<file path="src/rtl/watch_pkg.sv">
// Shared types and constants for the watch mode controller.
package watch_pkg;

  typedef enum logic [1:0] {
    ModeClock     = 2'd0,
    ModeAlarm     = 2'd1,
    ModeTimer     = 2'd2,
    ModeStopwatch = 2'd3
  } mode_t;

  typedef enum logic [3:0] {
    FlagRun   = 4'd0,
    FlagPause = 4'd1,
    FlagClear = 4'd2,
    FlagEdit0 = 4'd3,
    FlagEdit1 = 4'd4,
    FlagEdit2 = 4'd5,
    FlagEdit3 = 4'd6,
    FlagRing  = 4'd7
  } flag_t;

  // Bit positions of the buttons this block acts on
  localparam int unsigned BTN_MODE  = 0;
  localparam int unsigned BTN_EDIT  = 1;
  localparam int unsigned BTN_START = 2;
  localparam int unsigned BTN_CLEAR = 7;

  // Ring priority, highest first: entry i lives at bits [2i+1:2i]
  localparam logic [7:0] RING_PRIO = {2'd0, 2'd3, 2'd2, 2'd1};

  localparam logic [3:0] BLANK_DIGIT = 4'hF;

  // Highest-priority requesting source; only meaningful when req is non-zero
  function automatic logic [1:0] ring_winner(input logic [3:0] req);
    logic [1:0] win;
    win = 2'd0;
    // Walk from lowest to highest priority so the highest one wins last
    for (int i = 3; i >= 0; i--) begin
      if (req[RING_PRIO[2*i +: 2]]) begin
        win = RING_PRIO[2*i +: 2];
      end
    end
    return win;
  endfunction

  function automatic logic is_edit(input flag_t f);
    return (f == FlagEdit0) || (f == FlagEdit1) || (f == FlagEdit2) || (f == FlagEdit3);
  endfunction

  // EDIT0..EDIT3 are encoded 3..6, so the low two bits plus one give the digit
  function automatic logic [1:0] edit_digit(input flag_t f);
    logic [3:0] v;
    v = f;
    return v[1:0] + 2'd1;
  endfunction

endpackage

</file>
<file path="src/rtl/btn_debounce.sv">
// Debouncer for one active-low button: emits a single-cycle press pulse once
// the button has been stably pressed for DEBOUNCE_CYCLES cycles.
module btn_debounce #(
  parameter int unsigned DEBOUNCE_CYCLES = 4
) (
  input  logic clk,
  input  logic rst_n,
  input  logic btn_n_i,
  output logic press_o
);

  localparam int unsigned CntW = $clog2(DEBOUNCE_CYCLES + 1);
  localparam logic [CntW-1:0] CntMax = CntW'(DEBOUNCE_CYCLES);

  logic [CntW-1:0] cnt_q, cnt_d;
  logic            press_q, press_d;

  // Saturating press counter; the pulse is raised together with saturation
  always_comb begin
    cnt_d   = '0;
    press_d = 1'b0;
    if (!btn_n_i) begin
      cnt_d   = (cnt_q == CntMax) ? cnt_q : cnt_q + 1'b1;
      press_d = (cnt_q == CntMax - 1'b1);
    end
  end

  // Counter and pulse registers
  always_ff @(posedge clk or negedge rst_n) begin
    if (!rst_n) begin
      cnt_q   <= '0;
      press_q <= 1'b0;
    end else begin
      cnt_q   <= cnt_d;
      press_q <= press_d;
    end
  end

  assign press_o = press_q;

endmodule

</file>
<file path="src/rtl/watch_mode_ctrl.sv">
// Watch top-level sequencer: debounced buttons, mode register and per-mode
// sub-state, display mux with edit-digit blink, speaker arbitration and ring ack.
// Optional macro WATCH_AUTO_RETURN_EN: leave EDIT after IDLE_TIMEOUT idle cycles.
module watch_mode_ctrl
  import watch_pkg::*;
#(
  parameter int unsigned DEBOUNCE_CYCLES = 4,
  parameter int unsigned BLINK_CYCLES    = 8,
  parameter int unsigned TONE_DIV        = 3,
  parameter int unsigned IDLE_TIMEOUT    = 64
) (
  input  logic        clk,
  input  logic        rst_n,
  input  logic [7:0]  btn,
  output logic [3:0]  state,
  output logic [3:0]  flag,
  input  logic [63:0] disp_in,
  output logic [15:0] disp_out,
  input  logic [3:0]  spk_req,
  output logic [3:0]  ring_ack,
  output logic        out_speaker
);

  localparam int unsigned ToneW  = $clog2(TONE_DIV + 1);
  localparam logic [ToneW-1:0] ToneLast = ToneW'(TONE_DIV - 1);
  localparam int unsigned BlinkW = $clog2(2 * BLINK_CYCLES);
  localparam logic [BlinkW-1:0] BlinkHalf = BlinkW'(BLINK_CYCLES);
  localparam logic [BlinkW-1:0] BlinkLast = BlinkW'(2 * BLINK_CYCLES - 1);

  logic press_mode, press_edit, press_start, press_clear, any_press;

  mode_t            mode_q, mode_d;
  flag_t            flag_q [4];
  flag_t            flag_d [4];
  flag_t            cur_flag, next_flag, flag_shown;
  logic             mode_step;

  logic             ring_valid;
  logic [1:0]       ring_win;
  logic [ToneW-1:0] tone_q, tone_d;
  logic             spk_q, spk_d;
  logic [3:0]       ack_q, ack_d;

  logic [BlinkW-1:0] blink_q, blink_d;
  logic [15:0]       disp_q, disp_d;

  // Digit-increment buttons are handled by the datapaths, not here
  logic unused_digit_btns;
  assign unused_digit_btns = ^btn[6:3];

  btn_debounce #(.DEBOUNCE_CYCLES(DEBOUNCE_CYCLES)) u_db_mode (
    .clk     (clk),
    .rst_n   (rst_n),
    .btn_n_i (btn[BTN_MODE]),
    .press_o (press_mode)
  );

  btn_debounce #(.DEBOUNCE_CYCLES(DEBOUNCE_CYCLES)) u_db_edit (
    .clk     (clk),
    .rst_n   (rst_n),
    .btn_n_i (btn[BTN_EDIT]),
    .press_o (press_edit)
  );

  btn_debounce #(.DEBOUNCE_CYCLES(DEBOUNCE_CYCLES)) u_db_start (
    .clk     (clk),
    .rst_n   (rst_n),
    .btn_n_i (btn[BTN_START]),
    .press_o (press_start)
  );

  btn_debounce #(.DEBOUNCE_CYCLES(DEBOUNCE_CYCLES)) u_db_clear (
    .clk     (clk),
    .rst_n   (rst_n),
    .btn_n_i (btn[BTN_CLEAR]),
    .press_o (press_clear)
  );

  assign any_press  = press_mode | press_edit | press_start | press_clear;
  assign ring_valid = |spk_req;
  assign ring_win   = ring_winner(spk_req);
  assign cur_flag   = flag_q[mode_q];
  assign flag_shown = spk_req[mode_q] ? FlagRing : cur_flag;

`ifdef WATCH_AUTO_RETURN_EN
  localparam int unsigned IdleW = $clog2(IDLE_TIMEOUT + 1);
  localparam logic [IdleW-1:0] IdleLast = IdleW'(IDLE_TIMEOUT);
  logic [IdleW-1:0] idle_q, idle_d;

  // Idle counter register
  always_ff @(posedge clk or negedge rst_n) begin
    if (!rst_n) begin
      idle_q <= '0;
    end else begin
      idle_q <= idle_d;
    end
  end
`else
  logic unused_idle_cfg;
  assign unused_idle_cfg = ^IDLE_TIMEOUT;
`endif

  // Tone generator: square wave while any source rings, silent otherwise
  always_comb begin
    tone_d = '0;
    spk_d  = 1'b0;
    if (ring_valid) begin
      if (tone_q == ToneLast) begin
        tone_d = '0;
        spk_d  = ~spk_q;
      end else begin
        tone_d = tone_q + 1'b1;
        spk_d  = spk_q;
      end
    end
  end

  // Any press while ringing acknowledges the winning source only
  always_comb begin
    ack_d = '0;
    if (ring_valid && any_press) begin
      ack_d = 4'b0001 << ring_win;
    end
  end

  // Flag FSM of the current mode plus mode stepping; one action per cycle
  always_comb begin
    flag_d    = flag_q;
    mode_d    = mode_q;
    next_flag = cur_flag;
    mode_step = 1'b0;
`ifdef WATCH_AUTO_RETURN_EN
    idle_d    = '0;
`endif
    if (cur_flag == FlagClear) begin
      next_flag = FlagPause;
    end else if (!ring_valid) begin
      // Presses during a ring were consumed by the acknowledge
      if (press_clear) begin
        if (cur_flag == FlagPause) next_flag = FlagClear;
      end else if (press_start) begin
        case (cur_flag)
          FlagRun:                                    next_flag = FlagPause;
          FlagPause:                                  next_flag = FlagRun;
          FlagEdit0, FlagEdit1, FlagEdit2, FlagEdit3: next_flag = FlagPause;
          default:                                    next_flag = cur_flag;
        endcase
      end else if (press_edit) begin
        case (cur_flag)
          FlagPause: next_flag = FlagEdit0;
          FlagEdit0: next_flag = FlagEdit1;
          FlagEdit1: next_flag = FlagEdit2;
          FlagEdit2: next_flag = FlagEdit3;
          FlagEdit3: next_flag = FlagPause;
          default:   next_flag = cur_flag;
        endcase
      end else if (press_mode) begin
        mode_step = (cur_flag == FlagRun) || (cur_flag == FlagPause);
      end
    end
`ifdef WATCH_AUTO_RETURN_EN
    if (!any_press && is_edit(cur_flag)) begin
      if (idle_q == IdleLast) begin
        next_flag = FlagPause;
      end else begin
        idle_d = idle_q + 1'b1;
      end
    end
`endif
    flag_d[mode_q] = next_flag;
    if (mode_step) mode_d = mode_t'(mode_q + 2'd1);
  end

  // Free-running blink phase counter
  always_comb begin
    blink_d = (blink_q == BlinkLast) ? '0 : blink_q + 1'b1;
  end

  // Display mux with the edited digit blanked during the odd blink half
  always_comb begin
    disp_d = disp_in[{mode_q, 4'b0000} +: 16];
    if (is_edit(flag_shown) && (blink_q >= BlinkHalf)) begin
      disp_d[{edit_digit(flag_shown), 2'b00} +: 4] = BLANK_DIGIT;
    end
  end

  // State registers
  always_ff @(posedge clk or negedge rst_n) begin
    if (!rst_n) begin
      mode_q    <= ModeClock;
      flag_q[0] <= FlagRun;
      flag_q[1] <= FlagPause;
      flag_q[2] <= FlagPause;
      flag_q[3] <= FlagPause;
      tone_q    <= '0;
      spk_q     <= 1'b0;
      ack_q     <= '0;
      blink_q   <= '0;
      disp_q    <= '0;
    end else begin
      mode_q    <= mode_d;
      flag_q    <= flag_d;
      tone_q    <= tone_d;
      spk_q     <= spk_d;
      ack_q     <= ack_d;
      blink_q   <= blink_d;
      disp_q    <= disp_d;
    end
  end

  assign state       = {2'b00, mode_q};
  assign flag        = flag_shown;
  assign disp_out    = disp_q;
  assign ring_ack    = ack_q;
  assign out_speaker = spk_q;

endmodule

</file>
<file path="config.mk">
export PLATFORM = asap7
export DESIGN_NAME = watch_mode_ctrl
export DESIGN_NICKNAME = d
export VERILOG_FILES = /design/src/rtl/watch_pkg.sv /design/src/rtl/btn_debounce.sv /design/src/rtl/watch_mode_ctrl.sv
export SDC_FILE = /design/constraint.sdc
export NUM_CORES = 1
export LEC_CHECK = 0
export BUFFER_PORTS_ARGS = -buffer_cell BUFx2_ASAP7_75t_R
export CORE_UTILIZATION = 41
export CORNER = BC
export DETAILED_ROUTE_END_ITERATION = 7
export GPL_TIMING_DRIVEN = 0
export MAX_ROUTING_LAYER = M5
export PLACE_DENSITY_LB_ADDON = 0.15
export SLEW_MARGIN = 30
export SYNTH_ARGS = -nofsm -noshare
export SYNTH_HDL_FRONTEND = slang
export SYNTH_SLANG_ARGS = --single-unit
</file>
<file path="constraint.sdc">
# times in ps, capacitances in fF
create_clock -name clk -period 230 [get_ports clk]
set_clock_uncertainty 10 [all_clocks]
set_input_delay 23 -clock clk [delete_from_list [all_inputs] [get_ports clk]]
set_output_delay 23 -clock clk [all_outputs]
set_load 3 [all_outputs]
</file>
<file path="asap7_excerpts/config.mk">
# Some lines of asap7/config.mk
# The design's config.mk overrides what is set with ?=.
export DONT_USE_CELLS          = *x1p*_ASAP7* *xp*_ASAP7*
export DONT_USE_CELLS          += SDF* ICG*
export IO_PLACER_H             ?= M4
export IO_PLACER_V             ?= M5
export PLACE_DENSITY ?= 0.60
export MIN_ROUTING_LAYER       ?= M2
export MIN_CLK_ROUTING_LAYER   ?= M4
export MAX_ROUTING_LAYER       ?= M7
</file>
<file path="asap7_excerpts/tech.lef">
# Some lines of asap7/lef/asap7_tech_1x_201209.lef
LAYER M1
  TYPE ROUTING ;
  DIRECTION VERTICAL ;
  PITCH 0.036 ;
  WIDTH 0.018 ;
END M1
LAYER M2
  TYPE ROUTING ;
  DIRECTION HORIZONTAL ;
  WIDTH 0.018 ;
  PITCH 0.045 0.036 ;
END M2
LAYER M3
  TYPE ROUTING ;
  DIRECTION VERTICAL ;
  PITCH 0.036 ;
  WIDTH 0.018 ;
END M3
LAYER M4
  TYPE ROUTING ;
  DIRECTION HORIZONTAL ;
  PITCH 0.048 ;
  WIDTH 0.024 ;
END M4
LAYER M5
  TYPE ROUTING ;
  DIRECTION VERTICAL ;
  PITCH 0.048 ;
  WIDTH 0.024 ;
END M5
LAYER M6
  TYPE ROUTING ;
  DIRECTION HORIZONTAL ;
  PITCH 0.064 ;
  WIDTH 0.032 ;
END M6
LAYER M7
  TYPE ROUTING ;
  DIRECTION VERTICAL ;
  PITCH 0.064 ;
  WIDTH 0.032 ;
  TYPE ROUTING ;
  DIRECTION VERTICAL ;
END M7
# Some lines of asap7/lef/asap7sc7p5t_28_R_1x_220121a.lef
SITE asap7sc7p5t
  CLASS CORE ;
  SIZE 0.054 BY 0.270 ;
END asap7sc7p5t
</file>
<file path="asap7_excerpts/setRC.tcl">
# Some lines of asap7/setRC.tcl
# kohm/um and fF/um, for estimates until the routed wires are extracted.
set_layer_rc -layer M2 -resistance 4.62311E-02 -capacitance 1.84542E-01
set_layer_rc -layer M3 -resistance 3.63251E-02 -capacitance 1.53955E-01
set_layer_rc -layer M4 -resistance 2.03083E-02 -capacitance 1.89434E-01
set_layer_rc -layer M5 -resistance 1.93005E-02 -capacitance 1.71593E-01
set_layer_rc -layer M6 -resistance 1.18619E-02 -capacitance 1.76146E-01
set_layer_rc -layer M7 -resistance 1.25311E-02 -capacitance 1.47030E-01
set_wire_rc -signal -resistance 3.23151E-02 -capacitance 1.73323E-01
set_wire_rc -clock -resistance 5.13971E-02 -capacitance 1.44549E-01
</file>
<file path="asap7_excerpts/cells.lib">
/* An excerpt, not the whole library; the values are those that the flow read. Cells: for some kinds
   of gate, the type with the most instances after synthesis of run 1. Some cells of the worst setup
   path after synthesis of run 1 are included. Delay tables are given for some arcs of that path,
   cut to the rows and columns near its slews and loads. Where several tables fit an arc's edges,
   the slowest sets its delay; tables that set no delay on this path are left out. The other tables
   are samples, cut to their first index points. All files have the units and conditions of the
   first. Other cells, attributes and tables are omitted. */
/* asap7/lib/NLDM/asap7sc7p5t_AO_RVT_FF_nldm_211120.lib.gz */
library (asap7sc7p5t_AO_RVT_FF_nldm_211120) {
  delay_model : table_lookup;
  capacitive_load_unit (1,ff);
  leakage_power_unit : "1pW";
  time_unit : "1ps";
  voltage_unit : "1V";
  nom_temperature : 0;
  nom_voltage : 0.77;
  operating_conditions (PVT_0P77V_0C) {
    process : 1;
    temperature : 0;
    voltage : 0.77;
  }
  lu_table_template (delay_template_7x7_x1) {
    variable_1 : input_net_transition;
    variable_2 : total_output_net_capacitance;
  }
  cell (AO21x1_ASAP7_75t_R) {
    area : 0.08748;
    pin (Y) {
      direction : output;
      function : "(A1 * A2) + (B)";
      timing () {
        related_pin : "B";
        timing_sense : positive_unate;
        timing_type : combinational;
        when : "(!A1 * A2)";
        cell_rise (delay_template_7x7_x1) {
          index_1 ("5, 10, 20");
          index_2 ("1.44, 2.88, 5.76");
          values ( \
            "12.4777, 16.3956, 24.0208", \
            "13.9384, 17.8686, 25.4949", \
            "16.1035, 20.0729, 27.7224" \
          );
        }
      }
    }
    pin (A1) {
      direction : input;
      capacitance : 0.620008;
    }
    pin (A2) {
      direction : input;
      capacitance : 0.634173;
    }
    pin (B) {
      direction : input;
      capacitance : 0.634463;
    }
  }
}
/* asap7/lib/NLDM/asap7sc7p5t_INVBUF_RVT_FF_nldm_220122.lib.gz */
library (asap7sc7p5t_INVBUF_RVT_FF_nldm_211120) {
  lu_table_template (delay_template_7x7_x1) {
    variable_1 : input_net_transition;
    variable_2 : total_output_net_capacitance;
  }
  cell (BUFx12f_ASAP7_75t_R) {
    area : 0.26244;
    pin (Y) {
      direction : output;
      function : "A";
      timing () {
        related_pin : "A";
        timing_sense : positive_unate;
        timing_type : combinational;
        cell_fall (delay_template_7x7_x1) {
          index_1 ("10, 20, 40, 80");
          index_2 ("11.52, 23.04");
          values ( \
            "15.603, 18.5397", \
            "18.6264, 21.5805", \
            "23.0763, 26.1282", \
            "29.3252, 32.5475" \
          );
        }
      }
    }
    pin (A) {
      direction : input;
      capacitance : 2.60175;
    }
  }
  cell (BUFx3_ASAP7_75t_R) {
    area : 0.08748;
    pin (Y) {
      direction : output;
      function : "A";
      timing () {
        related_pin : "A";
        timing_sense : positive_unate;
        timing_type : combinational;
        cell_fall (delay_template_7x7_x1) {
          index_1 ("5, 10, 20");
          index_2 ("2.88, 5.76, 11.52");
          values ( \
            "13.7857, 16.5021, 21.2998", \
            "15.4008, 18.1104, 22.91", \
            "18.4813, 21.196, 26.0084" \
          );
        }
      }
    }
    pin (A) {
      direction : input;
      capacitance : 0.693513;
    }
  }
  cell (INVx1_ASAP7_75t_R) {
    area : 0.04374;
    leakage_power () {
      value : 32.6162;
    }
    pin (Y) {
      direction : output;
      function : "!A";
    }
    pin (A) {
      direction : input;
      capacitance : 0.683716;
    }
  }
}
/* asap7/lib/NLDM/asap7sc7p5t_OA_RVT_FF_nldm_211120.lib.gz */
library (asap7sc7p5t_OA_RVT_FF_nldm_211120) {
  lu_table_template (delay_template_7x7_x1) {
    variable_1 : input_net_transition;
    variable_2 : total_output_net_capacitance;
  }
  cell (OAI21x1_ASAP7_75t_R) {
    area : 0.11664;
    pin (Y) {
      direction : output;
      function : "(!A1 * !A2) + (!B)";
      timing () {
        related_pin : "B";
        timing_sense : negative_unate;
        timing_type : combinational;
        when : "(!A1 * A2)";
        cell_rise (delay_template_7x7_x1) {
          index_1 ("10, 20");
          index_2 ("0.72, 1.44, 2.88");
          values ( \
            "5.77036, 7.0775, 9.24196", \
            "7.50921, 9.28714, 12.1151" \
          );
        }
      }
    }
    pin (A1) {
      direction : input;
      capacitance : 1.23921;
    }
    pin (A2) {
      direction : input;
      capacitance : 1.07892;
    }
    pin (B) {
      direction : input;
      capacitance : 1.37889;
    }
  }
}
/* asap7/lib/NLDM/asap7sc7p5t_SIMPLE_RVT_FF_nldm_211120.lib.gz */
library (asap7sc7p5t_SIMPLE_RVT_FF_nldm_250407) {
  lu_table_template (delay_template_7x7) {
    variable_1 : input_net_transition;
    variable_2 : total_output_net_capacitance;
  }
  power_lut_template (power_template_7x7) {
    variable_1 : input_transition_time;
    variable_2 : total_output_net_capacitance;
  }
  cell (NAND2x1_ASAP7_75t_R) {
    area : 0.08748;
    cell_leakage_power : 73.0228;
    leakage_power () {
      value : 73.0228;
    }
    pin (Y) {
      direction : output;
      function : "(!A) + (!B)";
      timing () {
        related_pin : "B";
        timing_sense : negative_unate;
        timing_type : combinational;
        cell_fall (delay_template_7x7) {
          index_1 ("20, 40, 80");
          index_2 ("1.44, 2.88");
          values ( \
            "9.95867, 13.8238", \
            "12.2779, 17.3905", \
            "14.7092, 21.5665" \
          );
        }
      }
      internal_power () {
        related_pin : "B";
        rise_power (power_template_7x7) {
          index_1 ("5, 10");
          index_2 ("0.72, 1.44, 2.88");
          values ( \
            "0.258992, 0.283162, 0.305277", \
            "0.236216, 0.257186, 0.281577" \
          );
        }
      }
    }
    pin (A) {
      direction : input;
      capacitance : 1.07898;
    }
    pin (B) {
      direction : input;
      capacitance : 1.08055;
    }
  }
  cell (OR5x1_ASAP7_75t_R) {
    area : 0.11664;
    pin (Y) {
      direction : output;
      function : "(A) + (B) + (C) + (D) + (E)";
      timing () {
        related_pin : "E";
        timing_sense : positive_unate;
        timing_type : combinational;
        cell_fall (delay_template_7x7) {
          index_1 ("5, 10, 20, 40");
          index_2 ("0.72, 1.44");
          values ( \
            "31.5083, 34.6834", \
            "32.3439, 35.5111", \
            "33.7983, 36.968", \
            "36.176, 39.3605" \
          );
        }
      }
    }
    pin (A) {
      direction : input;
      capacitance : 0.56734;
    }
    pin (B) {
      direction : input;
      capacitance : 0.522478;
    }
    pin (C) {
      direction : input;
      capacitance : 0.520474;
    }
    pin (D) {
      direction : input;
      capacitance : 0.52088;
    }
    pin (E) {
      direction : input;
      capacitance : 0.561649;
    }
  }
}
/* asap7/lib/NLDM/asap7sc7p5t_SEQ_RVT_FF_nldm_220123.lib */
library (asap7sc7p5t_SEQ_RVT_FF_nldm_220123) {
  lu_table_template (delay_template_7x7) {
    variable_1 : input_net_transition;
    variable_2 : total_output_net_capacitance;
  }
  power_lut_template (passive_power_template_7x1) {
    variable_1 : input_transition_time;
  }
  cell (DFFASRHQNx1_ASAP7_75t_R) {
    area : 0.37908;
    leakage_power () {
      value : 190.671;
    }
    pin (QN) {
      direction : output;
      function : "IQN";
      timing () {
        related_pin : "CLK";
        timing_sense : non_unate;
        timing_type : rising_edge;
        cell_fall (delay_template_7x7) {
          index_1 ("5, 10, 20");
          index_2 ("0.72, 1.44, 2.88, 5.76");
          values ( \
            "36.5224, 40.4407, 46.7566, 56.3899", \
            "38.0546, 41.9779, 48.2945, 57.9249", \
            "40.8568, 44.7739, 51.0991, 60.73" \
          );
        }
      }
    }
    pin (CLK) {
      direction : input;
      capacitance : 0.503152;
      internal_power () {
        when : "(!D * !RESETN * !SETN * !QN)";
        rise_power (passive_power_template_7x1) {
          index_1 ("5, 10");
          values ( \
            "0.3345, 0.32966" \
          );
        }
      }
    }
    pin (D) {
      direction : input;
      capacitance : 0.623429;
    }
    pin (RESETN) {
      direction : input;
      capacitance : 0.802909;
    }
    pin (SETN) {
      direction : input;
      capacitance : 1.16446;
    }
    ff (IQN,IQNN) {
      clear : "!SETN";
      clocked_on : "CLK";
      next_state : "!D";
      preset : "!RESETN";
    }
  }
}
</file>
Word-level counts from Yosys, hierarchy flattened. Cells that the tools add are included.

Bits in registers: 61. Bits in writable memories: 0. Output and inout bits: 29. Memory bits (read-only): 0. Memories: 0. Bits in latches: 0.

Shifts and indexed selects: 4. Muxes and demuxes: 46. Multipliers: 0. Div/mod/pow operators: 0. Bitwise logic cells: 5. Equality and inequality tests: 25. Add/sub/neg operators: 9. $lt $le $gt $ge: 4. Reduce and logical (&&, ||, !) cells: 10.

Operators with widths (count): 64-bit by 7-bit indexed part select with 16-bit output (1); 4-bit two-way mux (12); 16-bit bitwise mux (2); 4-bit by 3-bit == test with 1-bit output (second input constant) (6); 3-bit two-way mux (8); 4-bit case mux with 5 select lines (1); 16-bit two-way mux (1); 4-bit by 6-bit variable shift with 16-bit output (first input constant) (1); 4-bit by 6-bit indexed part select with 16-bit output (first input constant) (1); 1-bit two-way mux (13); 3-bit by 1-bit adder with 3-bit output (second input constant) (4); 3-bit by 2-bit == test with 1-bit output (second input constant) (4); 3-bit == test (second input constant) (4); 4-bit by 2-bit == test with 1-bit output (second input constant) (3); 2-bit two-way mux (5); 4-bit binary-select mux with 2-bit select (1); 4-bit demux with 2-bit select (1); 2-bit inequality test (second input constant) (4); 4-bit case mux with 2 select lines (1); 2-bit by 1-bit adder with 2-bit output (second input constant) (3); 4-bit negator with 6-bit output (1); 5-bit OR reduction (1); 4-bit by 1-bit adder with 4-bit output (second input constant) (1); 4-bit by 1-bit == test with 1-bit output (second input constant) (1); other kinds (16) (23).

Depth between registers and ports, before layout. Gate-level depths: netlist of run 1.

Word-level depth: 12. Depth in mapped cells: 9. Mapped depth without buffers: 6.

By module. From an unflattened synthesis of run 1, not the netlist that was laid out.

Cell total of the unflattened synthesis: 424. Area, all modules: 57.504 um^2.

By module, submodules not included: watch_mode_ctrl (times used 1, area an instance 47.298 um^2, cells an instance 360); btn_debounce (times used 4, area an instance 2.552 um^2, cells an instance 16).

Worst setup path before layout of run 1. Ideal clock, no wire load.

Path type: register to register. Start: register mode_q[0]. End: register disp_q[12], in the netlist disp_out[12]. Cell stages (with the launch flop): 10. Data arrival time: 211.2 ps. Path slack: -6.3 ps. Setup time: 15.0 ps. Buffers on the path: 3. Clock period less this slack: 236.3 ps. Path through: DFFASRHQNx1 -> BUFx12f -> BUFx3 -> NAND2x1 -> OA211x2 -> AO21x1 -> NAND2x1 -> OR5x1 -> BUFx2 -> OAI21x1.

Word-level cells in the longest chain between the ends: 11. Elaborated cells on any way between the ends: 22. Those cells by class: 2 x add/sub; 4 x eq/ne; 3 x shift; 8 x mux; 1 x bitwise; 4 x reduce/logical.

Ends and longest elaborated chain: start, declared (line watch_mode_ctrl.sv:32) `mode_t mode_q, mode_d;`; start signal, assigned (line watch_mode_ctrl.sv:190) `mode_q <= ModeClock;`; start signal, assigned (line watch_mode_ctrl.sv:201) `mode_q <= mode_d;`; parallel branches: the longest is 10 deep, another holds 4-bit negator with 6-bit output; 16-bit two-way mux (*) (line watch_mode_ctrl.sv:182) `if (is_edit(flag_shown) && (blink_q >= BlinkHalf)) begin`; via disp_d[12] (line watch_mode_ctrl.sv:45) `logic [15:0] disp_q, disp_d;`; end signal, assigned (line watch_mode_ctrl.sv:207) `disp_q <= disp_d;`; end, declared (line watch_mode_ctrl.sv:45).

Mark *: on every way through the listed nets, which the timed path passes. The select of a mux whose other input is x is not followed. A chain may end at the register's enable or synchronous reset.

Worst setup path in the final report of run 1.
Start: register mode_q[0]. End: output port flag[3].

Word-level cells in the longest chain between the ends: 5. Elaborated cells on any way between the ends: 7. Those cells by class: 6 x mux; 1 x bitwise.

Ends and longest elaborated chain: 2-bit NOT with 3-bit output (not written as such) (line watch_mode_ctrl.sv:82) `assign cur_flag = flag_q[mode_q];`; 4-bit binary-select mux with 2-bit select (line watch_mode_ctrl.sv:82); 4-bit two-way mux (not written as such) (2 in a row) (line watch_mode_ctrl.sv:82); 4-bit two-way mux (*) (line watch_mode_ctrl.sv:83) `assign flag_shown = spk_req[mode_q] ? FlagRing : cur_flag;`; end, declared (line watch_mode_ctrl.sv:16) `output logic [3:0] flag,`.

Mark *: on every way between the ends. The rest lies on a longest branch, timed or not. The select of a mux whose other input is x is not followed.

Use of the excerpt's cells after synthesis of run 1.
Cells by type: INVx1 (count 77, area 3.368 um^2); DFFASRHQNx1 (count 61, area 23.124 um^2); NAND2x1 (count 58, area 5.074 um^2); OAI21x1 (count 19, area 2.216 um^2); AO21x1 (count 13, area 1.137 um^2); BUFx12f (count 2, area 0.525 um^2); OR5x1 (count 2, area 0.233 um^2); BUFx3 (count 1, area 0.087 um^2); other types (20) (count 184, area 21.010 um^2); all cells (count 417, area 56.775 um^2).

Slew, load and delay along the worst setup path after synthesis of run 1. Ideal clock, no wire load.

Path type: register to register. Clock arrival at the launching flip-flop: 0.0 ps.

Arc by arc: DFFASRHQNx1 (timing arc CLK->QN, transitions rise->fall, input transition 0.0 ps, fanout 1, load 2.60 fF, cell delay 44.0 ps, output arrival 44.0 ps); BUFx12f (timing arc A->Y, transitions fall->fall, input transition 25.3 ps, fanout 9, load 11.69 fF, cell delay 19.9 ps, output arrival 63.8 ps); BUFx3 (timing arc A->Y, transitions fall->fall, input transition 10.0 ps, fanout 10, load 7.79 fF, cell delay 19.8 ps, output arrival 83.6 ps); NAND2x1 (timing arc A->Y, transitions fall->rise, input transition 16.0 ps, fanout 1, load 0.44 fF, cell delay 10.3 ps, output arrival 93.9 ps); OA211x2 (timing arc B->Y, transitions rise->rise, input transition 10.3 ps, fanout 1, load 0.63 fF, cell delay 19.4 ps, output arrival 113.3 ps); AO21x1 (timing arc B->Y, transitions rise->rise, input transition 8.3 ps, fanout 5, load 4.88 fF, cell delay 22.7 ps, output arrival 136.0 ps); NAND2x1 (timing arc B->Y, transitions rise->fall, input transition 31.8 ps, fanout 4, load 2.45 fF, cell delay 14.6 ps, output arrival 150.5 ps); OR5x1 (timing arc E->Y, transitions fall->fall, input transition 19.3 ps, fanout 1, load 0.58 fF, cell delay 33.1 ps, output arrival 183.6 ps); BUFx2 (timing arc A->Y, transitions fall->fall, input transition 10.7 ps, fanout 4, load 5.52 fF, cell delay 20.9 ps, output arrival 204.5 ps); OAI21x1 (timing arc B->Y, transitions fall->rise, input transition 16.7 ps, fanout 1, load 0.62 fF, cell delay 6.7 ps, output arrival 211.2 ps).

Data arrival time: 211.2 ps. Required time: 205.0 ps. Path slack: -6.3 ps.

==> out/summary.md, run 1 <==
In this run the standard cell core region covers 136 um^2. STA classifies the critical path endpoint as an output port. The tools report the last weighted congestion value of the routability-driven placer as 0.654. The endpoint identified for the worst register-to-register timing path is flag_q[8]. After detailed routing, the wire length on M2 is 516 um. The tools report the sum of net half-perimeters after detailed placement as 968 um. The die is 13.8 um tall.

For the worst setup path, the data arrival time is 223 ps. The share of synthesized cell area in full adder, half adder and majority cells is 0%. The transition time at the pin with the least slew margin was 52.0 ps; the count of final max-slew check failures was 0.

The total setup violations reported at the end of the flow was 34. The largest incremental delay on the critical path is 51 ps. The startpoint identified for the worst hold timing path is disp_in[48]. Walking the worst path, the cells encountered are BUFx12 > BUFx12f > NAND2x2 > OA211x2 > AO21x2 > AND2x4 > BUFx6f.

Across all hold checks on the routed design, the worst slack comes to 3.61 ps. The worst register-to-register path begins at mode_q[0]. The worst path needs 256 ps of the cycle, external delays included.

Among all stages on the critical path, the largest delay is contributed by DFFASRHQNx1_ASAP7_75t_R. The remaining global-route overflow came out at 0. Of the synthesized area, sequential elements account for 40.7%. The logs give 0 for the number of hold violations in the final report and 0 for the post-route antenna net violation count. The final reports fail on negative setup slack. The tool flagged a number of max-cap violations equal to 0. For this block, the routed nets add up to 1400 um of wire.

Setup repair after global routing could not meet its margin everywhere. After detailed routing, the number of remaining DRC violations is 0. A synthesized cell averages 0.136 um^2. For the final routed database, the setup TNS stands at -434 ps.

The smallest setup slack after layout was -25.6 ps; the first-pass detailed-route iteration total was 4. The layout has 714 filler cells. For this design the top-level I/O count stands at 107.

The analysis attributes to cell leakage a power of 0.0445 uW. The tools report the DRC violation total after the first TritonRoute iteration as 125. The total routing usage reported by global routing is 11.7%, and the async set or reset register ratio after synthesis is 100%.

Cells fill 59.5% of the core in the end. The critical path contains buffers and inverters numbering 3 combined. Counting along the longest clock path gives a buffer depth of 2.

The later pin in the worst-skew pair is clocked with a latency of 47 ps. For the post-synth design cell area, the log shows 56.8 um^2. Root buffer cell: BUFx4_ASAP7_75t_R.

Along the worst hold path, the cell count comes to 5. The prevailing post-synth register cell was DFFASRHQNx1_ASAP7_75t_R. The horizontal extent of the die was 13.8 um. In the final layout, the share of cells above drive strength 1 is 52.5%.

The average wire per cell in the routed design was 1.77 um; the antenna diode count was 0. Of the available clock period, the critical path in the final layout requires 111%. The tools report the via count of the first global-routing pass as 4531.

STA classifies the critical path startpoint as a flop. The floorplan has 43 rows. At the worst endpoint, the required time is 197 ps.

Across all register-to-register paths, the minimum setup slack is -19 ps. Of the total synthesized cell area, the portion taken by AND, OR, NAND and NOR gates is 19.9%. The full die area is 190 um^2. Combinational family with the most area after synthesis: compound AO/OA/AOI/OAI gates. The critical path class is flop to output port. The tools report the net total in the final layout as 774.

The flow ran to the end, but the final reports show violations. The tools report the post-synthesis cell count as 417. The first global-routing pass estimated 2190 um of wire. The number of cells on the worst reg-to-reg path is 8. The M3 wire length was 668 um. For this design, the sink count on the clock tree is 61. For hold timing, the worst endpoint is disp_out[0]. Xor and xnor area share after synthesis: 3.67%. The class of the tightest hold or removal check was primary input to flop. For this design the ratio of total power to cell area is 17800 nW/um^2. The initial utilization of the core area, before any placement, comes to 41.7%. The netlist uses 28 different library cells. The register bit count reported by yosys works out to 61. VDD sags by at most 7.21 mV. In this run the worst path has a maximum fanout of 7.

Buffers placed on the I/O ports in this run total 100. Compared with the post-synthesis result, the final layout area differs by 42.6%. Entering global routing, the biggest net connects 62 pins. In this run the tightest slew margin relative to its limit is 83.7%. TritonCTS built the clock tree. Timing would allow up to 3.91 GHz.

In this design, the largest share of critical-path delay is due to flip-flops. Clock-pin slew was measured on the worst setup and hold paths at 16 ps. The total via count in the routed design was 4863.

The logs give 3 for the count of H-tree levels built during CTS and 143 um for the sum of M4 wire segment lengths after detailed routing. The synthesized netlist devotes 26.0% of its cell area to compound gates. The ratio of routed vias to standard cells was 6.18; the synthesis warning total was 1. Counting the buffers created by CTS gives 9.
[final cells by class]
cell class                 instances  area (um^2)  share of cell area [%]
timing repair buffer             207         16.1                    19.9
inverter                          78         3.59                    4.43
sequential                        61         23.1                    28.6
timing repair inverter             1       0.0875                   0.108
multi-input combinational        256         28.8                    35.6
clock buffer                      12         1.56                    1.93
buffer                            19         2.03                    2.50
clock inverter                     4        0.335                   0.414
tie                               63         2.76                    3.40
tap                               86         2.51                    3.10
[layout by cell type (no fill, tap or decap), types with 2 or more instances in the layout]
master,count
AND2x2_ASAP7_75t_R,21
AND2x4_ASAP7_75t_R,5
AND3x1_ASAP7_75t_R,13
AND4x1_ASAP7_75t_R,2
AO211x2_ASAP7_75t_R,10
AO21x1_ASAP7_75t_R,12
AO221x1_ASAP7_75t_R,6
AOI211x1_ASAP7_75t_R,8
BUFx12_ASAP7_75t_R,3
BUFx12f_ASAP7_75t_R,2
BUFx16f_ASAP7_75t_R,2
BUFx2_ASAP7_75t_R,195
BUFx3_ASAP7_75t_R,20
BUFx4_ASAP7_75t_R,10
BUFx4f_ASAP7_75t_R,2
BUFx6f_ASAP7_75t_R,3
DFFASRHQNx1_ASAP7_75t_R,61
INVx1_ASAP7_75t_R,76
INVx3_ASAP7_75t_R,2
INVx4_ASAP7_75t_R,4
NAND2x1_ASAP7_75t_R,53
NAND2x2_ASAP7_75t_R,5
NOR2x1_ASAP7_75t_R,9
OA211x2_ASAP7_75t_R,45
OA21x2_ASAP7_75t_R,13
OAI21x1_ASAP7_75t_R,19
OR2x2_ASAP7_75t_R,4
OR3x1_ASAP7_75t_R,5
OR3x2_ASAP7_75t_R,2
OR4x1_ASAP7_75t_R,4
TIEHIx1_ASAP7_75t_R,61
TIELOx1_ASAP7_75t_R,2
XNOR2x2_ASAP7_75t_R,8
XOR2x2_ASAP7_75t_R,5
[cells by family (layout without fill, tap and decap cells)]
logic type             after synthesis  in the layout
AND/OR/NAND/NOR                    127            127
AO/OA/AOI/OAI                      116            116
flip-flops                          61             61
other                                2             63
buffers and inverters               98            321
XOR/XNOR                            13             13
[worst min-delay path: cells and delay by family]
| family | cells | cell delay [ps] |
|---|---|---|
| AOI/OAI and AO/OA | 2 | 24 |
| buffers and inverters | 3 | 27 |
[report_power, final]
group	switching (uW)	total, uW	internal, uW
sequential	59.6	455	395
clock	157	338	181
combinational	300	645	344
total	517	1440	920
[through the flow]
step	cells	setup WS, ps	area, um^2	power [uW]
4_1_cts	767	-24.6	78.4	1410
2_1_floorplan	478	0.488	59.5	901
3_5_place_dp	664	-16.3	69.3	1010
5_1_grt	787	-31.7	80.9	1490
6_report	787	-25.6	80.9	1440
3_3_place_gp	664	-15.8	69.3	1010
[routing by layer]
metal  vias up  part of all wire (%)  global-route usage (%)
M4          75                    10                    3.04
M1        1883                     -                       -
M7           -                     0                       -
M6           0                     0                       -
M2        2585                    37                    20.1
M3         320                    48                    17.4
M5           0                   4.9                    3.67
[how the worst max path moves through the flow]
stage,from,end,cells after the start,slack (ps)
2_1_floorplan,mode_q[0],flag_q[12],8,0.5
3_3_place_gp,mode_q[0],flag_q[8],8,-16
3_5_place_dp,mode_q[0],flag_q[12],8,-16
4_1_cts,mode_q[0],flag[3],7,-25
5_1_grt,mode_q[0],flag[3],7,-32
6_report,mode_q[0],flag[3],7,-26
[registers in the layout, summed over array words and instances (netlist names)]
| name | flops |
|---|---|
| u_db_mode.cnt_q | 3 |
| mode_q | 2 |
| u_db_mode.press_o | 1 |
| u_db_edit.press_o | 1 |
| u_db_clear.cnt_q | 3 |
| out_speaker | 1 |
| ring_ack | 4 |
| blink_q | 4 |
| flag_q | 16 |
| disp_out | 16 |
| u_db_clear.press_o | 1 |
| u_db_start.cnt_q | 3 |
| u_db_start.press_o | 1 |
| tone_q | 2 |
| u_db_edit.cnt_q | 3 |
[timing repair]
item,CTS,global route
endpoints found under the hold margin,36,61
gates cloned,1,2
hold buffers,82,4
setup buffers,5,12
endpoints found under the setup margin,26,35
resized for setup,22,11
pin swaps,6,16
[synth_stat cells, types with 2 or more instances]
cell                     number  area, um^2
OA211x2_ASAP7_75t_R          45        5.25
AO211x2_ASAP7_75t_R          10        2.33
INVx1_ASAP7_75t_R            77        3.37
OA21x2_ASAP7_75t_R           13        1.33
OR4x1_ASAP7_75t_R             5       0.510
AO221x1_ASAP7_75t_R           6       0.875
NAND2x1_ASAP7_75t_R          58        5.07
XOR2x2_ASAP7_75t_R            5       0.802
AND3x1_ASAP7_75t_R           13        1.14
AND2x2_ASAP7_75t_R           26        2.27
AND4x1_ASAP7_75t_R            3       0.306
NOR2x1_ASAP7_75t_R            9       0.787
AO21x1_ASAP7_75t_R           13        1.14
OAI21x1_ASAP7_75t_R          19        2.22
OR5x1_ASAP7_75t_R             2       0.233
OR2x2_ASAP7_75t_R             4       0.350
BUFx12f_ASAP7_75t_R           2       0.525
XNOR2x2_ASAP7_75t_R           8        1.28
BUFx2_ASAP7_75t_R            17        1.24
OR3x1_ASAP7_75t_R             7       0.612
AOI211x1_ASAP7_75t_R          8        1.40
DFFASRHQNx1_ASAP7_75t_R      61        23.1
(Power assumes the default switching activity.)
==> run 2, diff against run 1 <==
- SYNTH_HIERARCHICAL: not set -> 1
- SYNTH_MINIMUM_KEEP_SIZE: not set -> 0
==> run 2 against run 1 <==
Flip-flop and latch count unchanged. The run still ends with negative setup slack unresolved. Hold slack better by 1.1 ps. Critical endpoint is now flag_q[12]. Worst setup slack improved by 7.6 ps. Sequential share of layout area is 0.31 points higher. Area after synthesis up 1.3%. Register-to-register slack is essentially flat. Via count is 0.45% lower. Clock-buffer cell count up 2.
==> out/summary.md, run 2 <==
The sequential fraction of the synthesis area is 40.2% (was 40.7%). The critical path class was flop to flop (was flop to output port). The tools report the startpoint kind of the worst setup timing path as a flop (unchanged).

The post-route clock period utilization was 108% (was 111%); the leakage power figure was 0.0431 uW (was 0.0445 uW). The average wire per cell in the routed design is 1.76 um (was 1.77 um), and the net total in the final layout is 770 (was 774). The count of cell types in the netlist is 38 (was 28), and the post-synth design cell area is 57.5 um^2 (was 56.8 um^2). The instance count on the critical path was 9 (was 7); the smallest setup slack after layout was -18.1 ps (was -25.6 ps). The prevailing post-synth register cell is DFFASRHQNx1_ASAP7_75t_R (unchanged).

Number of maximum-capacitance constraint violations: 0 (unchanged). The class of the tightest hold or removal check was primary input to flop (unchanged). The area inside the core boundary was 137 um^2 (was 136 um^2).

Largest incremental delay on the critical path: 47 ps (was 51 ps). The category of the worst setup path capture point is a flop (was an output port). The maximum fanout encountered on the critical timing path was 8 (was 7). The transition time at the pin with the least slew margin came out at 52.7 ps (was 52.0 ps).

Synth top area cells: DFFASRHQNx1_ASAP7_75t_R, NAND2x1_ASAP7_75t_R, OA211x2_ASAP7_75t_R (was DFFASRHQNx1_ASAP7_75t_R, OA211x2_ASAP7_75t_R, NAND2x1_ASAP7_75t_R). The total power density per cell area was 16700 nW/um^2 (was 17800 nW/um^2). Most common library cells after synthesis: INVx1_ASAP7_75t_R, DFFASRHQNx1_ASAP7_75t_R, NAND2x1_ASAP7_75t_R, OA211x2_ASAP7_75t_R, AND2x2_ASAP7_75t_R (unchanged). Most frequent cell after synthesis: INVx1_ASAP7_75t_R (unchanged).

The number of top-level pins is 107 (unchanged). The maximum number of buffers from clock root to sink was 2 (unchanged). The full die area came out at 192 um^2 (was 190 um^2). For the antenna diode count, the log shows 0 (unchanged).

The achievable clock frequency is 4.03 GHz (was 3.91 GHz), and the ratio of routed vias to standard cells is 6.18 (about the same). Largest area contributor in the netlist: DFFASRHQNx1_ASAP7_75t_R (unchanged). The clock slew seen by the registers of the worst setup and hold paths was 15 ps (was 16 ps). The tools report the total routing usage reported by global routing as 11.8% (was 11.7%).

For the maximum number of pins on one net before global-route repair, the log shows 62 (unchanged). The share of the synthesized area in the top cell type was 40.2% (was 40.7%); the worst reg2reg path depth was 9 (was 8). Failing checks: negative setup slack (unchanged). For the number of CTS-inserted buffers, the log shows 9 (unchanged). The family with the most delay on the worst path was buffers and inverters (was flip-flops). The number of instances on the worst hold path is 5 (unchanged). The total cell area at the placement stage was 69.9 um^2 (was 69.3 um^2); the average footprint of a synthesized cell was 0.136 um^2 (about the same). The number of core rows came out at 43 (unchanged). The total via count in the routed design is 4841 (was 4863), and the count of placed standard cells in the final layout, fillers left out is 783 (was 787). The cell area after layout is 80.1 um^2 (was 80.9 um^2), and the share of post-route cells with drive strength above 1 is 51.6% (was 52.5%). The floorplan die height is 13.8 um (about the same). For the total power, the log shows 1340 uW (was 1440 uW). Crit-path cells: BUFx3 > INVx5 > BUFx12f > AOI211x1 > BUFx3 > OR4x2 > AO221x1 > OR3x1 > OA211x2 (was BUFx12 > BUFx12f > NAND2x2 > OA211x2 > AO21x2 > AND2x4 > BUFx6f).

For the DRC violation total after the first TritonRoute iteration, the log shows 129 (was 125). The first-pass GRT wire length was 2240 um (was 2190 um); the register bit count reported by yosys was 61 (unchanged). The last weighted congestion value of the routability-driven placer was 0.623 (was 0.654); the endpoint arrival time on the critical path was 280 ps (was 223 ps). The total buffers and inverters traversed by the critical path is 4 (was 3). The run gives 0 (unchanged) as the count of final max-slew check failures.

For the worst-case vdd ir drop, the log shows 5.99 mV (was 7.21 mV). TritonCTS built the clock tree. The minimum period implied by the final worst setup slack was 248 ps (was 256 ps); the horizontal extent of the die was 13.8 um (about the same).

The most frequent cell on the critical path is BUFx3_ASAP7_75t_R. The run gives 4.69 ps (was 3.61 ps) as the worst hold margin. The port buffer count is 100 (unchanged), and the post-route antenna net violation count is 0 (unchanged). The run gives 4816 (was 4531) as the via count of the first global-routing pass.

The post-synthesis to final-layout area growth was 39.2% (was 42.6%); the routed wire length was 1380 um (was 1400 um). The tools report the first-pass detailed-route iteration total as 4 (unchanged). For the data required time at the worst endpoint, the log shows 262 ps (was 197 ps). The initial cell density of the core was 42.1% (was 41.7%). The worst relative slew slack came out at 83.5% (was 83.7%). The slowest library cell on the worst path is DFFASRHQNx1_ASAP7_75t_R (unchanged). For the total setup violations reported at the end of the flow, the log shows 24 (was 34). The tools report the remaining global-route overflow as 0 (unchanged).

Setup repair after global routing could not meet its margin everywhere. The most common library cell in the layout ignoring fill and taps is BUFx2_ASAP7_75t_R (unchanged). The fill cell total of the finished layout is 741 (was 714), and the post-synthesis cell count is 424 (was 417). Number of remaining DRC errors: 0 (unchanged). The tools report the root buffer cell as BUFx4_ASAP7_75t_R (unchanged).

The run gives 667 (was 664) as the instance count after placement with tap cells included. The count of H-tree levels built during CTS came out at 3 (unchanged). The run finished, with violations left. The async set or reset register ratio after synthesis was 100% (unchanged). Clock sink count: 61 (unchanged).

The tools report the synthesis warning total as 36 (was 1). The tools report the share of the core filled with cells as 58.6% (was 59.5%). Highest-count cells in the layout ignoring fill and taps: BUFx2_ASAP7_75t_R, INVx1_ASAP7_75t_R, DFFASRHQNx1_ASAP7_75t_R, TIEHIx1_ASAP7_75t_R, NAND2x1_ASAP7_75t_R (unchanged).

For the number of hold violations in the final report, the log shows 0 (unchanged). For the clock latency reported for the late side of the worst-skew pair, the log shows 47 ps (about the same). The sum of net half-perimeters after detailed placement came out at 990 um (was 968 um).
run 2: cell type report:
type                            instances  area [um^2]  area share (%)
Clock buffer                           14         1.71            2.13
Tap cell                               86         2.51            3.13
Timing Repair inverter                  1       0.0583          0.0728
Sequential cell                        61         23.1            28.9
Inverter                               84         3.82            4.77
Buffer                                 19         1.71            2.13
Tie cell                               63         2.76            3.44
Multi-Input combinational cell        253         28.7            35.9
Clock inverter                          2        0.160           0.200
Timing Repair Buffer                  200         15.5            19.3
run 2: cell families (layout without fill, tap and decap cells):
group                  count (synthesis)  count (layout)  synth area share, %
AND/OR/NAND/NOR                      131             131                 20.7
XOR/XNOR                               9               9                 2.64
other                                  6              63                0.456
flip-flops                            61              61                 40.2
buffers and inverters                104             320                 9.61
AO/OA/AOI/OAI                        113             113                 26.4
run 2: final timing paths:
kind	from	to	slack, ps
setup / recovery	mode_q[0]	flag_q[12]	-18
hold / removal	disp_in[34]	disp_out[2]	5
setup reg to reg	mode_q[0]	flag_q[12]	-18
hold reg to reg	flag_q[7]	flag_q[7]	26
max in group asynchronous	rst_n	flag_q[8]	176
min in group asynchronous	rst_n	disp_out[10]	5
run 2: timing repair:
action | 4_1_cts | 5_1_grt
endpoints found under the hold margin | 36 | 61
gates resized for setup | 10 | 1
hold buffers | 83 | 3
pin swaps | 3 | 5
cloned | 1 | 0
setup buffers | 10 | 2
setup endpoints to repair | 31 | 35
run 2: tightest hold or removal path, stage by stage:
cell and delay, ps:
BUFx2_ASAP7_75t_R 11, NAND2x1_ASAP7_75t_R 5, OA211x2_ASAP7_75t_R 16, BUFx2_ASAP7_75t_R 13
OAI21x1_ASAP7_75t_R 6
run 2: where the power goes:
| part | internal, uW | switching, uW | total (uW) |
|---|---|---|---|
| clock network | 186 | 146 | 332 |
| logic | 290 | 274 | 564 |
| registers | 389 | 53.7 | 442 |
| total | 865 | 473 | 1340 |
run 2: metal layers:
layer / wire [um] / global-route usage, % / up-vias / share of wire (%)
M2: 485 / 19.1 / 2581 / 35
M7: 0 / - / - / 0
M1: - / - / 1877 / -
M5: 74 / 4.15 / 0 / 5.4
M3: 702 / 18.5 / 296 / 51
M4: 114 / 2.60 / 87 / 8.3
M6: 0 / - / 0 / 0
run 2: per-stage QoR:
stage / setup TNS [ps] / worst slack (ps)
finish: -283 / -18.1
global route: -439 / -23.8
CTS: -223 / -17.0
detailed placement: -223 / -20.0
global placement: -227 / -20.2
floorplan: -25.1 / -3.91
==> run 3, diff against run 2 <==
- CORE_ASPECT_RATIO: not set -> 1.2
- GPL_TIMING_DRIVEN: 0 -> not set
==> run 3 against run 2 <==
Cell area up 2.5%. Critical path depth is the same. Die area about the same. The run still ends with negative setup slack unresolved. Largest cell class unchanged. Critical path type is now flop to output port. Flip-flop and latch count unchanged. Critical endpoint is now flag[0].
==> out/summary.md, run 3 (same netlist as run 2, synthesis figures left out) <==
The total setup violations reported at the end of the flow was 21 (was 24); the setup TNS after final layout was -192 ps (was -283 ps). The count of final max-slew check failures is 0 (unchanged), and the number of core rows is 47 (was 43). The sum of net half-perimeters after detailed placement came out at 987 um (was 990 um). Slack of the worst reg-to-reg path: -15 ps (was -18 ps). Failing checks: negative setup slack (unchanged). The most common library cell in the layout ignoring fill and taps was BUFx2_ASAP7_75t_R (unchanged). For the part of the power in combinational logic, the log shows 46.4% (was 42.1%). The switching share of power is 36.5% (was 35.4%), and the number of remaining DRC errors is 0 (unchanged). Clock sink count: 61 (unchanged). The logs give 62.7% (was 83.5%) for the worst relative slew slack and 31.4% (was 33.1%) for the power share of the sequential group. The tools report the maximum number of buffers from clock root to sink as 2 (unchanged). The via count of the first global-routing pass was 4705 (was 4816); the total power density per cell area was 17300 nW/um^2 (was 16700 nW/um^2). The full die area is 192 um^2 (about the same), and the maximum number of pins on one net before global-route repair is 53 (was 62). The run gives 42.2% (was 42.1%) as the initial cell density of the core. The critical path class was flop to output port (was flop to flop).

The tools report the count of placed standard cells in the final layout, fillers left out as 806 (was 783). The logs give 136 um^2 (was 137 um^2) for the area inside the core boundary and 2190 um (was 2240 um) for the first-pass GRT wire length. The smallest setup slack after layout was -20.3 ps (was -18.1 ps); the routed wire length was 1320 um (was 1380 um). The remaining global-route overflow is 0 (unchanged), and the first-pass detailed-route iteration total is 4 (unchanged). The ratio of routed vias to standard cells works out to 5.91 (was 6.18).

Root buffer cell: BUFx4_ASAP7_75t_R (unchanged). The port buffer count came out at 100 (unchanged). The class of the tightest hold or removal check is primary input to async pin (was primary input to flop).

The worst reg2reg path depth was 10 (was 9); the DRC violation total after the first TritonRoute iteration was 52 (was 129). The run gives 785 (was 770) as the net total in the final layout. The minimum period implied by the final worst setup slack is 250 ps (was 248 ps).

Setup repair after global routing could not meet its margin everywhere. The tools report the worst-case vdd ir drop as 7.36 mV (was 5.99 mV). The post-route antenna net violation count is 0 (unchanged), and the leakage power figure is 0.0455 uW (was 0.0431 uW). The category of the worst setup path capture point was an output port (was a flop). For the endpoint arrival time on the critical path, the log shows 217 ps (was 280 ps). The total via count in the routed design was 4766 (was 4841). The switching power total is 517 uW (was 473 uW), and the achievable clock frequency is 3.99 GHz (was 4.03 GHz). The horizontal extent of the die is 12.8 um (was 13.8 um), and the pre-CTS setup slack is -14.0 ps (was -20.0 ps). Fill cell total of the finished layout: 732 (was 741). The logs give 1420 uW (was 1340 uW) for the total power and 107 (unchanged) for the number of top-level pins. The transition time at the pin with the least slew margin was 119 ps (was 52.7 ps). Clock slew seen by the registers of the worst setup and hold paths: 17 ps (was 15 ps).

TritonCTS built the clock tree. The logs give 197 ps (was 262 ps) for the data required time at the worst endpoint and 0 (unchanged) for the number of hold violations in the final report. Share of total power in the clock network: 22.1% (was 24.8%).

The total routing usage reported by global routing came out at 11.3% (was 11.8%). The number of CTS-inserted buffers came out at 9 (unchanged). The number of maximum-capacitance constraint violations is 0 (unchanged), and the post-route clock period utilization is 109% (was 108%). The count of H-tree levels built during CTS is 3 (unchanged), and the worst hold margin is 0.567 ps (was 4.69 ps). The share of post-route cells with drive strength above 1 was 53.4% (was 51.6%); the last weighted congestion value of the routability-driven placer was 0.637 (was 0.623). Clock latency reported for the late side of the worst-skew pair: 47 ps (about the same). The floorplan die height was 15.0 um (was 13.8 um); the antenna diode count was 0 (unchanged). The flow ran to the end, but the final reports show violations.

The average wire per cell in the routed design was 1.64 um (was 1.76 um); the internal power was 902 uW (was 865 uW). The maximum fanout encountered on the critical timing path is 5 (was 8), and the instance count after placement with tap cells included is 693 (was 667). Highest-count cells in the layout ignoring fill and taps: BUFx2_ASAP7_75t_R, INVx1_ASAP7_75t_R, DFFASRHQNx1_ASAP7_75t_R, TIEHIx1_ASAP7_75t_R, NAND2x1_ASAP7_75t_R (unchanged).

The post-synthesis to final-layout area growth came out at 42.7% (was 39.2%). The worst setup path startpoint is mode_q[0] (unchanged). Startpoint of the lowest-slack register-to-register path: mode_q[0] (unchanged). The startpoint kind of the worst setup timing path was a flop (unchanged).
==> run 3: critical path, stage by stage (launching register included) <==
cell and delay, ps:
DFFASRHQNx1_ASAP7_75t_R 43, BUFx6f_ASAP7_75t_R 18, BUFx6f_ASAP7_75t_R 14, AND2x4_ASAP7_75t_R 14
AO211x2_ASAP7_75t_R 20, BUFx6f_ASAP7_75t_R 14, AND2x4_ASAP7_75t_R 14, BUFx6f_ASAP7_75t_R 12
NAND2x2_ASAP7_75t_R 7, BUFx6f_ASAP7_75t_R 13
==> run 3: worst paths after layout <==
kind,end
setup / recovery,flag[0]
hold / removal,flag_q[0]
setup reg to reg,flag_q[8]
hold reg to reg,flag_q[15]
max in group asynchronous,ring_ack[2]
min in group clk,disp_out[11]
==> run 3: power groups by stage <==
stage / clock, uW / combinational [uW] / sequential, uW
3_3_place_gp: 0 / 552 / 453
4_1_cts: 319 / 657 / 447
6_report: 314 / 659 / 446
5_1_grt: 332 / 687 / 450
3_5_place_dp: 0 / 558 / 454
2_1_floorplan: 0 / 402 / 445
==> run 3: layout make-up <==
class / count / area, um^2 / share of cell area [%]
timing repair buffer: 235 / 18.6 / 22.7
clock inverter: 5 / 0.481 / 0.586
inverter: 84 / 3.81 / 4.64
clock buffer: 11 / 1.27 / 1.55
tap: 94 / 2.74 / 3.34
multi-input combinational: 253 / 29.3 / 35.7
tie: 63 / 2.76 / 3.36
sequential: 61 / 23.1 / 28.2
==> run 3: timing repair <==
action | CTS | global route
resized for setup | 28 | 2
setup endpoints to repair | 33 | 33
hold buffers | 87 | 0
setup buffers | 9 | 1
endpoints found under the hold margin | 57 | 0
pin swaps | 15 | 11
==> run 3: metal layers <==
layer | wire, um | up-vias | part of all wire, % | track usage, %
M7 | 0 | - | 0 | -
M1 | - | 1907 | - | -
M4 | 85 | 73 | 6.4 | 2.05
M5 | 59 | 0 | 4.5 | 3.12
M3 | 703 | 228 | 53 | 18.8
M6 | 0 | 0 | 0 | -
M2 | 473 | 2558 | 36 | 18.2
==> run 3: per-stage QoR <==
step | cell area, um^2 | utilization (%)
2_1_floorplan | 60.1 | -
3_3_place_gp | 71.8 | 52.7
3_5_place_dp | 71.8 | 52.7
4_1_cts | 81.9 | 60.1
5_1_grt | 82.1 | 60.2
6_report | 82.1 | 60.2
